<file path="src/rtl/vga_timing_pkg.sv">
// Shared constants and helpers for the VGA raster timing generator.
// Defaults describe a 640x480 frame driven from a 50 MHz system clock.
package vga_timing_pkg;

    localparam int unsigned DEF_H_PULSE = 192;
    localparam int unsigned DEF_H_BP    = 96;
    localparam int unsigned DEF_H_DISP  = 1280;
    localparam int unsigned DEF_H_FP    = 32;
    localparam int unsigned DEF_V_PULSE = 2;
    localparam int unsigned DEF_V_BP    = 29;
    localparam int unsigned DEF_V_DISP  = 480;
    localparam int unsigned DEF_V_FP    = 10;
    localparam int unsigned DEF_H_DIV   = 10;
    localparam int unsigned DEF_V_DIV   = 5;
    localparam int unsigned DEF_HPIX_W  = 7;
    localparam int unsigned DEF_VPIX_W  = 7;

    function automatic int unsigned axis_total(input int unsigned pulse, input int unsigned bp,
                                               input int unsigned disp, input int unsigned fp);
        return pulse + bp + disp + fp;
    endfunction

    function automatic int unsigned h_total(input int unsigned pulse, input int unsigned bp,
                                            input int unsigned disp, input int unsigned fp);
        return axis_total(pulse, bp, disp, fp);
    endfunction

    function automatic int unsigned v_total(input int unsigned pulse, input int unsigned bp,
                                            input int unsigned disp, input int unsigned fp);
        return axis_total(pulse, bp, disp, fp);
    endfunction

    // Bits needed to hold 0..n-1, never less than one.
    function automatic int unsigned cnt_width(input int unsigned n);
        return (n < 2) ? 1 : $clog2(n);
    endfunction

    localparam int unsigned DEF_H_TOTAL = h_total(DEF_H_PULSE, DEF_H_BP, DEF_H_DISP, DEF_H_FP);
    localparam int unsigned DEF_V_TOTAL = v_total(DEF_V_PULSE, DEF_V_BP, DEF_V_DISP, DEF_V_FP);

endpackage

</file>
<file path="src/rtl/vga_axis_counter.sv">
// One raster axis: position counter with sync, active window, divided pixel index
// and wrap strobe. All outputs are registered and decode the current position.
module vga_axis_counter
    import vga_timing_pkg::*;
#(
    parameter int unsigned PULSE = DEF_H_PULSE,
    parameter int unsigned BP    = DEF_H_BP,
    parameter int unsigned DISP  = DEF_H_DISP,
    parameter int unsigned FP    = DEF_H_FP,
    parameter int unsigned DIV   = DEF_H_DIV,
    parameter int unsigned PIX_W = DEF_HPIX_W,
    parameter bit          POL   = 1'b0
) (
    input  logic             clk,
    input  logic             resetbutton,
    input  logic             step,
    input  logic             qual,
    output logic             sync,
    output logic             active,
    output logic [PIX_W-1:0] pix,
    output logic             wrap,
    output logic             wrap_next
);

    localparam int unsigned TOTAL = axis_total(PULSE, BP, DISP, FP);
    localparam int unsigned CW    = cnt_width(TOTAL);
    localparam int unsigned SW    = cnt_width(DIV);

    localparam logic [CW-1:0] LAST      = CW'(TOTAL - 1);
    localparam logic [CW-1:0] PULSE_END = CW'(PULSE);
    localparam logic [CW-1:0] ACT_START = CW'(PULSE + BP);
    localparam logic [CW-1:0] ACT_END   = CW'(PULSE + BP + DISP);
    localparam logic [SW-1:0] SUB_LAST  = SW'(DIV - 1);

    generate
        if (PULSE == 0 || BP == 0 || DISP == 0 || FP == 0) begin : g_bad_zero
            $error("vga_axis_counter: pulse and porch widths must be non-zero");
        end
        if (DIV == 0) begin : g_bad_div
            $error("vga_axis_counter: divider must be non-zero");
        end else if (DISP % DIV != 0) begin : g_bad_mod
            $error("vga_axis_counter: active width not divisible by divider");
        end else if (64'(DISP / DIV) > (64'd1 << PIX_W)) begin : g_bad_pix
            $error("vga_axis_counter: pixel index width too small");
        end
    endgenerate

    logic [CW-1:0]    cnt_reg, cnt_next;
    logic [SW-1:0]    sub_reg, sub_next;
    logic [PIX_W-1:0] pix_reg, pix_next;
    logic             act_next;

    always_comb begin
        wrap_next = step && (cnt_reg == LAST);
        cnt_next  = cnt_reg;
        sub_next  = sub_reg;
        pix_next  = pix_reg;
        if (step) begin
            cnt_next = (cnt_reg == LAST) ? '0 : cnt_reg + CW'(1);
        end
        act_next = (cnt_next >= ACT_START) && (cnt_next < ACT_END);
        // The index restarts on the first active position and only moves while
        // inside the window, so it never overflows within one pass.
        if (step) begin
            if (cnt_next == ACT_START) begin
                sub_next = '0;
                pix_next = '0;
            end else if (act_next) begin
                if (sub_reg == SUB_LAST) begin
                    sub_next = '0;
                    pix_next = pix_reg + PIX_W'(1);
                end else begin
                    sub_next = sub_reg + SW'(1);
                end
            end
        end
    end

    always_ff @(posedge clk or posedge resetbutton) begin
        if (resetbutton) begin
            cnt_reg <= '0;
            sub_reg <= '0;
            pix_reg <= '0;
            sync    <= POL;
            active  <= 1'b0;
            pix     <= '0;
            wrap    <= 1'b0;
        end else begin
            wrap <= wrap_next;
            if (step) begin
                cnt_reg <= cnt_next;
                sub_reg <= sub_next;
                pix_reg <= pix_next;
                sync    <= (cnt_next < PULSE_END) ? POL : ~POL;
                active  <= act_next & qual;
                pix     <= (act_next & qual) ? pix_next : '0;
            end
        end
    end

endmodule

</file>
<file path="src/rtl/vga_timing_gen.sv">
// VGA raster timing generator: horizontal and vertical axes, active-video window,
// logical pixel coordinates and line/frame strobes, all registered and skew-free.
module vga_timing_gen
    import vga_timing_pkg::*;
#(
    parameter int unsigned H_PULSE   = DEF_H_PULSE,
    parameter int unsigned H_BP      = DEF_H_BP,
    parameter int unsigned H_DISP    = DEF_H_DISP,
    parameter int unsigned H_FP      = DEF_H_FP,
    parameter int unsigned V_PULSE   = DEF_V_PULSE,
    parameter int unsigned V_BP      = DEF_V_BP,
    parameter int unsigned V_DISP    = DEF_V_DISP,
    parameter int unsigned V_FP      = DEF_V_FP,
    parameter int unsigned H_DIV     = DEF_H_DIV,
    parameter int unsigned V_DIV     = DEF_V_DIV,
    parameter int unsigned HPIX_W    = DEF_HPIX_W,
    parameter int unsigned VPIX_W    = DEF_VPIX_W,
    parameter bit          HSYNC_POL = 1'b0,
    parameter bit          VSYNC_POL = 1'b0
) (
    input  logic              clk,
    input  logic              resetbutton,
    input  logic              en,
    output logic              VGA_HSYNC,
    output logic              VGA_VSYNC,
    output logic [HPIX_W-1:0] HPIXEL,
    output logic [VPIX_W-1:0] VPIXEL,
    output logic              display_en,
    output logic              line_start,
    output logic              frame_start
);

    logic h_wrap_next;
    logic v_active;
    logic v_wrap_next_unused;

    // The vertical active flag only changes on the edge where the horizontal axis
    // returns to 0 (outside its window), so its registered value is a safe qualifier.
    vga_axis_counter #(
        .PULSE (H_PULSE),
        .BP    (H_BP),
        .DISP  (H_DISP),
        .FP    (H_FP),
        .DIV   (H_DIV),
        .PIX_W (HPIX_W),
        .POL   (HSYNC_POL)
    ) u_h_axis (
        .clk         (clk),
        .resetbutton (resetbutton),
        .step        (en),
        .qual        (v_active),
        .sync        (VGA_HSYNC),
        .active      (display_en),
        .pix         (HPIXEL),
        .wrap        (line_start),
        .wrap_next   (h_wrap_next)
    );

    // A vertical wrap can only coincide with a horizontal wrap, so its strobe is frame_start.
    vga_axis_counter #(
        .PULSE (V_PULSE),
        .BP    (V_BP),
        .DISP  (V_DISP),
        .FP    (V_FP),
        .DIV   (V_DIV),
        .PIX_W (VPIX_W),
        .POL   (VSYNC_POL)
    ) u_v_axis (
        .clk         (clk),
        .resetbutton (resetbutton),
        .step        (h_wrap_next),
        .qual        (1'b1),
        .sync        (VGA_VSYNC),
        .active      (v_active),
        .pix         (VPIXEL),
        .wrap        (frame_start),
        .wrap_next   (v_wrap_next_unused)
    );

endmodule

</file>
<file path="config.mk">
export PLATFORM = ihp-sg13g2
export DESIGN_NAME = vga_timing_gen
export DESIGN_NICKNAME = d
export VERILOG_FILES = /design/src/rtl/vga_timing_pkg.sv /design/src/rtl/vga_axis_counter.sv /design/src/rtl/vga_timing_gen.sv
export SDC_FILE = /design/constraint.sdc
export NUM_CORES = 1
export LEC_CHECK = 0
export BUFFER_PORTS_ARGS = -buffer_cell sg13g2_buf_4
export CORE_ASPECT_RATIO = 0.8
export CORE_UTILIZATION = 28
export DETAILED_ROUTE_END_ITERATION = 10
export GPL_TIMING_DRIVEN = 0
export PLACE_DENSITY = 0.44
export RECOVER_POWER = 100
export SLEW_MARGIN = 20
export SYNTH_ARGS = -nofsm -noshare
export SYNTH_HDL_FRONTEND = slang
export SYNTH_SLANG_ARGS = --single-unit
</file>
<file path="constraint.sdc">
create_clock -name clk -period 4.99 [get_ports clk]
set_input_delay 0.499 -clock clk [delete_from_list [all_inputs] [get_ports clk]]
set_output_delay 0.499 -clock clk [all_outputs]
set_load 0.01 [all_outputs]
</file>
==> results of run 1 <==
## report_power, final
part	total [W]	internal, W	switching [W]
Combinational	0.0000691	0.0000273	0.0000418
Clock	0.000665	0.000480	0.000184
Sequential	0.000726	0.000705	0.0000202
## tightest hold or removal path: stages (launching register included)
cell and delay, ns:
sg13g2_dfrbpq_1 0.17, sg13g2_nand2_1 0.04, sg13g2_o21ai_1 0.04
## cells in the final DEF, fill, tap and decap left out, drive strengths merged
cell,instances
a21o,8
a21oi,15
a221oi,6
a22oi,5
and2,11
and3,7
and4,4
buf,62
dfrbpq,62
dlygate4sd2,16
inv,22
mux2,2
nand2,45
nand2b,6
nand3,26
nand3b,5
nand4,9
nor2,13
nor2b,7
nor3,13
nor4,11
o21ai,47
or3,4
or4,8
xnor2,27
xor2,3
## layout make-up
type / count / share of cell area, %
flip-flops and latches: 62 / 41.2
multi-input cells: 282 / 39.0
clock buffers: 17 / 10.2
repair buffers: 45 / 5.91
plain buffers: 16 / 1.90
inverters: 20 / 1.65
clock inverters: 2 / 0.148
## how the worst max path moves through the flow
stage,from,to,slack [ns],cells after the start
finish,en,u_v_axis.pix[3],2.32,13
floorplan,en,u_v_axis.sub_reg[0],3.13,9
CTS,u_h_axis.cnt_reg[3],u_v_axis.pix[0],2.51,12
global route,u_h_axis.cnt_reg[3],u_v_axis.pix[0],2.04,12
global placement,resetbutton,u_h_axis.pix[3],2.61,2
detailed placement,en,u_v_axis.pix[3],2.25,13
## layer usage
metal | up-vias | wire, um | share of wire [%] | GRT usage (%)
Metal5 | - | 0 | 0 | 0
Metal4 | 0 | 79 | 0.68 | 0
Metal3 | 27 | 5350 | 46 | 8.34
Metal2 | 1329 | 6160 | 53 | 11.7
Metal1 | 1527 | - | - | -
## stage by stage
stage | hold slack [ns] | util (%) | setup slack [ns] | total power, W | area [sq um]
2_1_floorplan | 0.277 | - | 3.13 | 0.000778 | 6200
3_3_place_gp | 0.281 | 30.5 | 2.61 | 0.000798 | 6500
3_5_place_dp | 0.283 | 31.4 | 2.25 | 0.000801 | 6680
4_1_cts | 0.292 | 34.9 | 2.51 | 0.00147 | 7440
5_1_grt | 0.297 | 34.6 | 2.04 | 0.00150 | 7370
6_report | 0.281 | 34.6 | 2.32 | 0.00146 | 7370
## cells by family after synthesis
logic type / count (synthesis)
muxes: 2
AOI/OAI and AO/OA: 81
buffers and inverters: 36
and+or+nand+nor: 169
xor gates and xnor gates: 30
DFF: 62
==> reports/qor.json, run 1 <==
{
  "post-route-drc-count": 0,
  "clkSinkCount": 62,
  "grt_setup_unrepaired": "no",
  "crit_path_max_incr_delay_ns": 0.28,
  "globalRouteOverflowTotal": 0,
  "starting_density_pct": 29.1,
  "synth_largest_area_cell": "sg13g2_dfrbpq_1",
  "die_h_um": 168,
  "power.leakage_nw": 904,
  "clock_latency_ns": 0.29,
  "critical_setup_path_class": "input port to flop",
  "post_layout_nonfiller_instances": 444,
  "finalMaxSlewViolations": 0,
  "die_w_um": 201,
  "clock_tree_from_tritoncts": "built",
  "detailedPlacementHpwl_um": 8560,
  "multiInputGateArea_sq_um": 2880,
  "critPathTopFamily": "simple AND/OR/NAND/NOR gates",
  "ys_types": 32,
  "violations_in_the_final_reports": "max-fanout violations",
  "fillCellCount": 1385,
  "via_count_of_the_first_global_routing_pass": 3100,
  "crit_arrival_ns": 2.82,
  "synthTopCellsByArea": "sg13g2_dfrbpq_1 (49%), sg13g2_o21ai_1 (6.9%), sg13g2_xnor2_1 (6.3%)",
  "synthXorXnorAreaFrac_pct": 7.03,
  "part_of_the_yosys_area_used_for_sequential_elements_pct": 49.0,
  "grt_util_all_layers_pct": 4.94,
  "crit_path_cell_trace": "buf_1 > nand3_1 > or4_1 > dlygate4sd2_1 > buf_1 > inv_8 > buf_1 > a21oi_1 > a221oi_1 > nor3_1 > buf_1 > nand2b_1 > o21ai_1",
  "clkSlewWorstSetupHoldPaths_ns": 0.03,
  "synth_common_cells": "sg13g2_dfrbpq_1 (62), sg13g2_o21ai_1 (47), sg13g2_nand2_1 (45), sg13g2_xnor2_1 (27), sg13g2_nand3_1 (26)",
  "avgRoutedWirePerCell_um": 26.1,
  "finalCritPeriodShare_pct": 53.4,
  "hold-path-endpoint": "u_h_axis.pix[4]",
  "crit_path_top_delay_cell": "sg13g2_a221oi_1",
  "regArea_sq_um": 3040,
  "finalWeightedCongestion": 0.453,
  "vias": 2883,
  "finalSetupViolations": 0,
  "fin_nets": 447,
  "grt_pass1_wl_um": 19300,
  "synth.net_count": 383,
  "tapCellCount": 0,
  "final_routed_wirelength_um": 11600,
  "yosys.cell_count.top_type": "sg13g2_dfrbpq_1",
  "dr.first_iter.drc_count": 127,
  "cp-start-kind": "input port",
  "reg2regPathDepth": 12,
  "ys.warnings.count": 1,
  "worst-endpoint-required_ns": 5.14,
  "cts_root_buffer": "sg13g2_buf_8",
  "postCtsHoldBufs": 0,
  "hold_path_depth": 2,
  "slew_headroom_pct": 78.8,
  "ioPinCount": 22,
  "post-route-min-period_ns": 2.67,
  "flip_flop_and_latch_count_after_synthesis": 62,
  "final_hold_viol_count": 0,
  "fp-row-count": 34,
  "yosys.area_share.simple_pct": 26.0,
  "pwr_density_cell_nw_per_um2": 198,
  "dp.cells": 425,
  "synthFlopType": "sg13g2_dfrbpq_1",
  "insertedDiodeCount": 0,
  "syn-instance-count": 380,
  "muxShareOfSynthArea_pct": 0.586,
  "area_enclosed_by_the_die_boundary_sq_um": 33800,
  "syn-cell-area_sq_um": 6200,
  "timing.reg2reg.setup_slack_ns": 2.34,
  "timing.hold.worst.start": "u_h_axis.pix[4]",
  "tns_ns": 0,
  "buffer_ports.inserted": 21,
  "min-delay-path-class": "flop to flop",
  "detail_route.vias_per_cell": 6.49,
  "compound_gate_portion_of_the_synthesized_area_pct": 13.1,
  "run_status": "finished, violations left",
  "timing.critical_path.to_type": "flop",
  "critical-path-top-cell-by-count": "sg13g2_buf_1",
  "postCtsSetupBuffers": 0,
  "crit-reg2reg-capture": "u_v_axis.pix[3]",
  "antenna_violating_nets_post_route": 0,
  "drt_first_pass_iters": 4,
  "inserted_clock_buffers": 17,
  "timing_worst_slew_pin_value_ns": 0.531,
  "cts_htree_levels": 4,
  "worst_r2r_startpoint": "u_h_axis.cnt_reg[3]",
  "fanout_violations": 1,
  "drive_above_1_share_pct": 4.95,
  "average_instance_area_after_synthesis_sq_um": 16.3,
  "cp.buffers_inverters": 6,
  "clock-skew-final_ns": 0.00704,
  "grt_antenna_before_repair": 0,
  "core_sq_um": 21300,
  "combinational_family_with_the_most_area_after_synthesis": "simple AND/OR/NAND/NOR gates",
  "grt_start_max_net_pins": 17,
  "achievable-frequency_ghz": 0.375,
  "max_cap_check_violation_count": 0,
  "synthToLayoutAreaGrowth_pct": 18.9,
  "clock_tree.buffer_depth": 2,
  "postCtsResizedCells": 0,
  "ir_worst_vdd_uv": 3030,
  "highest_fanout_seen_on_the_critical_path": 8,
  "synth_top_cell_area_share_pct": 49.0
}
(Power assumes the default switching activity.)
==> run 2, diff against run 1 <==
--- a/config.mk
+++ b/config.mk
@@ -10,7 +10,7 @@
 export CORE_UTILIZATION = 28
 export DETAILED_ROUTE_END_ITERATION = 10
 export GPL_TIMING_DRIVEN = 0
-export PLACE_DENSITY = 0.44
+export PLACE_DENSITY = 0.46
 export RECOVER_POWER = 100
 export SLEW_MARGIN = 20
 export SYNTH_ARGS = -nofsm -noshare
==> constraint.sdc (replaced) <==
create_clock -name clk -period 2.36 [get_ports clk]
set_input_delay 0.236 -clock clk [delete_from_list [all_inputs] [get_ports clk]]
set_output_delay 0.236 -clock clk [all_outputs]
set_load 0.01 [all_outputs]
==> run 2 against run 1 <==
The run still ends with max-fanout violations unresolved. Wire length decreased by 0.18%. Clock power up 110%. Sequential cell count unchanged. First-iteration DRC count is 17% lower. Via count is 2.1% higher. Worst setup slack lost 2.1 ns. Combinational power rose by 120%. Register-to-register slack worse by 2.1 ns. Worst hold slack got worse by 0.0030 ns. Clock skew grew 0.0037 ns. Non-clock buffer count increased by 8. Critical path type is now flop to flop. Highest routed layer unchanged.
==> reports/qor.json, run 2 (synthesized netlist as in run 1, its figures left out) <==
{
  "highest_fanout_seen_on_the_critical_path": 8,
  "fin_nets": 455,
  "inserted_clock_buffers": 17,
  "antenna_violating_nets_post_route": 0,
  "grt_util_all_layers_pct": 4.91,
  "fp-row-count": 34,
  "run_status": "finished, violations left",
  "timing.reg2reg.setup_slack_ns": 0.21,
  "core_sq_um": 21300,
  "power.leakage_nw": 899,
  "clock_tree_from_tritoncts": "built",
  "worst-endpoint-required_ns": 2.52,
  "detail_route.vias_per_cell": 6.51,
  "ioPinCount": 22,
  "hold_path_depth": 2,
  "max_cap_check_violation_count": 0,
  "tapCellCount": 0,
  "buffer_ports.inserted": 21,
  "min-delay-path-class": "flop to flop",
  "finalCoreUtilization_pct": 35.1,
  "layout_common_cells": "sg13g2_dfrbpq_1 (62), sg13g2_o21ai_1 (47), sg13g2_nand2_1 (45)",
  "clock_latency_ns": 0.30,
  "synthToLayoutAreaGrowth_pct": 20.6,
  "grt_start_max_net_pins": 17,
  "power.total_w": 0.00310,
  "globalRouteOverflowTotal": 0,
  "vias": 2944,
  "finalCritPeriodShare_pct": 91.0,
  "post-route-drc-count": 0,
  "clock-skew-final_ns": 0.0107,
  "final.setup.worst_slack_ns": 0.213,
  "clock_tree.buffer_depth": 2,
  "timing.critical_path.to_type": "flop",
  "violations_in_the_final_reports": "max-fanout violations",
  "cp-start-kind": "flop",
  "grt_antenna_before_repair": 0,
  "final_routed_wirelength_um": 11600,
  "finalWeightedCongestion": 0.451,
  "post-route-min-period_ns": 2.15,
  "final_common_cell": "sg13g2_dfrbpq_1",
  "starting_density_pct": 29.1,
  "multiInputGateArea_sq_um": 2900,
  "postCtsHoldBufs": 0,
  "crit_path_top_delay_cell": "sg13g2_or3_1",
  "achievable-frequency_ghz": 0.466,
  "slew_headroom_pct": 80.0,
  "avgRoutedWirePerCell_um": 25.6,
  "cts_root_buffer": "sg13g2_buf_8",
  "pwr_density_cell_nw_per_um2": 414,
  "place_ws_ns": -0.116,
  "reg2regPathDepth": 16,
  "final_hold_viol_count": 0,
  "grt_setup_unrepaired": "no",
  "dr.first_iter.drc_count": 105,
  "clkSinkCount": 62,
  "critical_setup_path_class": "flop to flop",
  "drt_first_pass_iters": 4,
  "finalMaxSlewViolations": 0,
  "finalSetupViolations": 0,
  "ir_worst_vdd_uv": 6370,
  "fanout_violations": 1,
  "insertedDiodeCount": 0,
  "crit_arrival_ns": 2.31,
  "grt_pass1_wl_um": 18900,
  "via_count_of_the_first_global_routing_pass": 3056,
  "detailedPlacementHpwl_um": 8440,
  "area_enclosed_by_the_die_boundary_sq_um": 33800,
  "crit_path_cell_trace": "buf_4 > buf_1 > or3_1 > or4_1 > buf_4 > buf_2 > inv_8 > buf_2 > a21oi_1 > a221oi_1 > buf_2 > buf_1 > or4_1 > buf_1 > o21ai_1 > o21ai_1",
  "crit_path_max_incr_delay_ns": 0.20,
  "regArea_sq_um": 3040,
  "die_w_um": 201,
  "cts_htree_levels": 4,
  "drive_above_1_share_pct": 7.30,
  "timing_worst_slew_pin_value_ns": 0.501,
  "fillCellCount": 1374,
  "clkSlewWorstSetupHoldPaths_ns": 0.03,
  "die_h_um": 168
}
-- run 2: cell count changes in the layout (fill, tap and decap cells not counted), sizes merged --
cell         previous run  this run
dlygate4sd2            16        15
buf                    62        71
-- run 2: cell type report --
class | instances | area share, %
sequential | 62 | 40.7
timing repair buffer | 53 | 6.90
clock inverter | 2 | 0.146
multi-input combinational | 282 | 38.8
inverter | 20 | 1.63
buffer | 16 | 1.89
clock buffer | 17 | 10.0
-- run 2: metal layers --
| layer | wire, um | vias up | GRT usage, % | part of all wire [%] |
|---|---|---|---|---|
| Metal4 | 219 | 0 | 0.0259 | 1.9 |
| Metal5 | 0 | - | 0 | 0 |
| Metal3 | 5310 | 46 | 7.97 | 46 |
| Metal2 | 6050 | 1351 | 12.0 | 52 |
| Metal1 | - | 1547 | - | - |
-- run 2: final timing paths --
path                                startpoint                  end
max in group asynchronous          resetbutton      u_h_axis.pix[4]
hold reg to reg                u_h_axis.pix[3]      u_h_axis.pix[3]
setup / recovery           u_h_axis.cnt_reg[7]  u_v_axis.pix_reg[5]
setup reg to reg           u_h_axis.cnt_reg[7]  u_v_axis.pix_reg[5]
min in group asynchronous          resetbutton  u_h_axis.pix_reg[5]
hold / removal                 u_h_axis.pix[3]      u_h_axis.pix[3]
-- run 2: power by group --
group          internal (W)  total, W  switching [W]
clock network       0.00102   0.00141       0.000394
registers           0.00149   0.00153      0.0000428
logic             0.0000604  0.000152      0.0000915
-- run 2: worst max-delay path: cells and delay by family, from the launching register on --
family	cells	cell delay, ns
AOI/OAI and AO/OA	4	0.38
buffers and inverters	9	0.95
DFF	1	0.17
and+or+nand+nor	3	0.49
-- run 2: stage by stage --
step / instances / setup TNS [ns] / instance area [sq um] / hold WS (ns)
2_1_floorplan: 380 / 0 / 6200 / 0.277
3_3_place_gp: 401 / 0 / 6500 / 0.280
3_5_place_dp: 426 / -0.903 / 6680 / 0.283
4_1_cts: 449 / 0 / 7480 / 0.244
5_1_grt: 452 / 0 / 7470 / 0.299
6_report: 452 / 0 / 7470 / 0.278
-- run 2: repair_timing --
action,4_1_cts,5_1_grt
setup buffers,4,3
resized for setup,0,4
pin swaps,2,3
gates cloned,0,0
setup endpoints to repair,15,25
==> run 3, diff against run 2 <==
==> constraint.sdc (replaced) <==
create_clock -name clk -period 1.8 [get_ports clk]
set_input_delay 0.18 -clock clk [delete_from_list [all_inputs] [get_ports clk]]
set_output_delay 0.18 -clock clk [all_outputs]
set_load 0.01 [all_outputs]
==> run 3 against run 2 <==
The flow finishes with violations (max-fanout violations, negative setup slack). Sequential share of layout area fell by 2.9 points. Die area is the same. Clock power grew 31%. Wire length up 8.9%. Via count grew 4.1%. Sequential cell count did not move. Critical path depth shrank 2. First-iteration DRC count up 24%. Worst setup slack got worse by 0.22 ns.
==> reports/qor.json, run 3 (synthesized netlist as in run 1, its figures left out) <==
{
  "power_frac_seq_pct": 48.7,
  "fp-row-count": 34,
  "finalWeightedCongestion": 0.451,
  "combPwrFrac_pct": 6.3,
  "clock_tree_from_tritoncts": "built",
  "grt_util_all_layers_pct": 5.11,
  "fin_nets": 492,
  "postLayoutCellArea_sq_um": 8090,
  "reg2regPathDepth": 14,
  "inserted_clock_buffers": 17,
  "ir_worst_vdd_uv": 8380,
  "fanout_violations": 1,
  "die_w_um": 201,
  "clock_latency_ns": 0.29,
  "final_hold_viol_count": 0,
  "metal3_length_um": 5540,
  "cp-start-kind": "flop",
  "internal_power_w": 0.00340,
  "clock-skew-final_ns": 0.00456,
  "power.switching_w": 0.000711,
  "crit-reg2reg-capture": "u_v_axis.pix_reg[5]",
  "timing.hold.worst.start": "en",
  "via_count_of_the_first_global_routing_pass": 3157,
  "max_cap_check_violation_count": 0,
  "synthToLayoutAreaGrowth_pct": 30.6,
  "achievable-frequency_ghz": 0.552,
  "cts_root_buffer": "sg13g2_buf_8",
  "min-delay-path-class": "input port to flop",
  "grt_start_max_net_pins": 17,
  "vias": 3064,
  "clkSlewWorstSetupHoldPaths_ns": 0.03,
  "finalCritPeriodShare_pct": 101,
  "grt_setup_unrepaired": "yes",
  "fillCellCount": 1359,
  "buffer_ports.inserted": 21,
  "worst_r2r_startpoint": "u_h_axis.cnt_reg[7]",
  "metal4WireLength_um": 181,
  "final_common_cell": "sg13g2_buf_1",
  "cts_htree_levels": 4,
  "violations_in_the_final_reports": "max-fanout violations, negative setup slack",
  "part_of_the_total_power_dissipated_in_the_clock_network_pct": 44.9,
  "pwr_density_cell_nw_per_um2": 509,
  "globalRouteOverflowTotal": 0,
  "timing.critical_path.to_type": "flop",
  "hold-path-endpoint": "u_h_axis.pix_reg[3]",
  "postPlaceCellArea_sq_um": 6680,
  "avgRoutedWirePerCell_um": 25.8,
  "insertedDiodeCount": 0,
  "detail_route.vias_per_cell": 6.27,
  "cp_startpoint": "u_h_axis.cnt_reg[7]",
  "core_sq_um": 21300,
  "timing_worst_slew_pin_value_ns": 0.296,
  "area_enclosed_by_the_die_boundary_sq_um": 33800,
  "worst-endpoint-required_ns": 1.97,
  "drive_above_1_share_pct": 16.0,
  "run_status": "finished, violations left",
  "antenna_violating_nets_post_route": 0,
  "slew_headroom_pct": 88.2,
  "clkSinkCount": 62,
  "highest_fanout_seen_on_the_critical_path": 7,
  "timing.reg2reg.setup_slack_ns": -0.01,
  "finalSetupViolations": 1,
  "hold_path_depth": 4,
  "power.total_w": 0.00412,
  "power.leakage_nw": 868,
  "clock_tree.buffer_depth": 2,
  "drt_first_pass_iters": 4,
  "layout_common_cells": "sg13g2_buf_1 (61), sg13g2_dfrbpq_1 (54), sg13g2_o21ai_1 (47)",
  "crit_arrival_ns": 1.98,
  "drt-metal2-wl_um": 6890,
  "tapCellCount": 0,
  "tns_ns": -0.0106,
  "grt_pass1_wl_um": 19700,
  "finalCoreUtilization_pct": 38.0,
  "die_h_um": 168,
  "starting_density_pct": 29.1,
  "switching_share_pct": 17.3,
  "post-route-min-period_ns": 1.81,
  "critical_setup_path_class": "flop to flop",
  "fin_hold_ws_ns": 0.265,
  "ioPinCount": 22,
  "final.setup.worst_slack_ns": -0.0106,
  "final_routed_wirelength_um": 12600,
  "post-route-drc-count": 0,
  "dr.first_iter.drc_count": 130,
  "detailedPlacementHpwl_um": 8440,
  "finalMaxSlewViolations": 0,
  "grt_antenna_before_repair": 0
}
run 3: cell types whose count changed in the layout (fill, tap and decap cells not counted), moves of 3 or more:
| cell | before | now |
|---|---|---|
| sg13g2_nor4_2 | 1 | 6 |
| sg13g2_buf_8 | 1 | 8 |
| sg13g2_nor3_2 | 2 | 8 |
| sg13g2_a21oi_2 | 0 | 3 |
| sg13g2_dfrbpq_1 | 62 | 54 |
| sg13g2_buf_1 | 43 | 61 |
| sg13g2_dfrbpq_2 | 0 | 8 |
| sg13g2_buf_2 | 6 | 15 |
| sg13g2_a21oi_1 | 15 | 12 |
| sg13g2_nor4_1 | 10 | 5 |
| sg13g2_nor3_1 | 11 | 5 |
run 3: final cells by class:
type	instances	area (sq um)	share of cell area [%]
Buffer	13	118	1.46
Clock buffer	17	749	9.26
Clock inverter	2	10.9	0.134
Inverter	20	122	1.50
Multi-Input combinational cell	282	3020	37.3
Sequential cell	62	3050	37.7
Timing Repair Buffer	93	1020	12.6
run 3: stage by stage:
step	setup slack [ns]	std cells
finish	-0.0106	489
global route	-0.130	489
CTS	-0.00584	473
detailed placement	-0.671	426
global placement	-0.263	401
floorplan	0.170	380
run 3: repair_timing:
item | CTS | global route
setup buffers | 31 | 16
pin swaps | 20 | 19
cloned | 0 | 0
resized for setup | 34 | 24
endpoints found under the setup margin | 40 | 37
hold buffers | 0 | 0
run 3: worst max-delay path by stage:
| stage | to | slack [ns] | cells past startpoint |
|---|---|---|---|
| 5_1_grt | u_v_axis.pix[4] | -0.13 | 14 |
| 3_5_place_dp | u_v_axis.pix[1] | -0.67 | 14 |
| 2_1_floorplan | u_v_axis.sub_reg[0] | 0.17 | 9 |
| 4_1_cts | u_v_axis.pix[1] | -0.006 | 14 |
| 6_report | u_v_axis.pix_reg[5] | -0.01 | 14 |
| 3_3_place_gp | u_h_axis.pix_reg[5] | -0.26 | 2 |
run 3: worst max-delay path, cell delays in order (launching register included):
cell,delay [ns]
sg13g2_dfrbpq_2,0.19
sg13g2_buf_8,0.07
sg13g2_or3_1,0.15
sg13g2_or4_1,0.24
sg13g2_buf_8,0.10
sg13g2_buf_16,0.07
sg13g2_buf_4,0.08
sg13g2_nor2_2,0.06
sg13g2_a221oi_1,0.07
sg13g2_buf_2,0.11
sg13g2_buf_2,0.08
sg13g2_or4_1,0.22
sg13g2_buf_8,0.10
sg13g2_o21ai_1,0.04
sg13g2_o21ai_1,0.09
run 3: metal layers:
metal | global-route usage, % | up-vias | part of all wire (%)
Metal1 | - | 1617 | -
Metal2 | 12.6 | 1412 | 55
Metal3 | 8.22 | 35 | 44
Metal4 | 0.0259 | 0 | 1.4
Metal5 | 0 | - | 0
run 3: power groups by stage:
stage | sequential (W) | combinational [W] | clock [W]
floorplan | 0.00201 | 0.000143 | 0
global placement | 0.00203 | 0.000179 | 0
detailed placement | 0.00203 | 0.000195 | 0
CTS | 0.00200 | 0.000254 | 0.00188
global route | 0.00201 | 0.000287 | 0.00194
finish | 0.00201 | 0.000261 | 0.00185
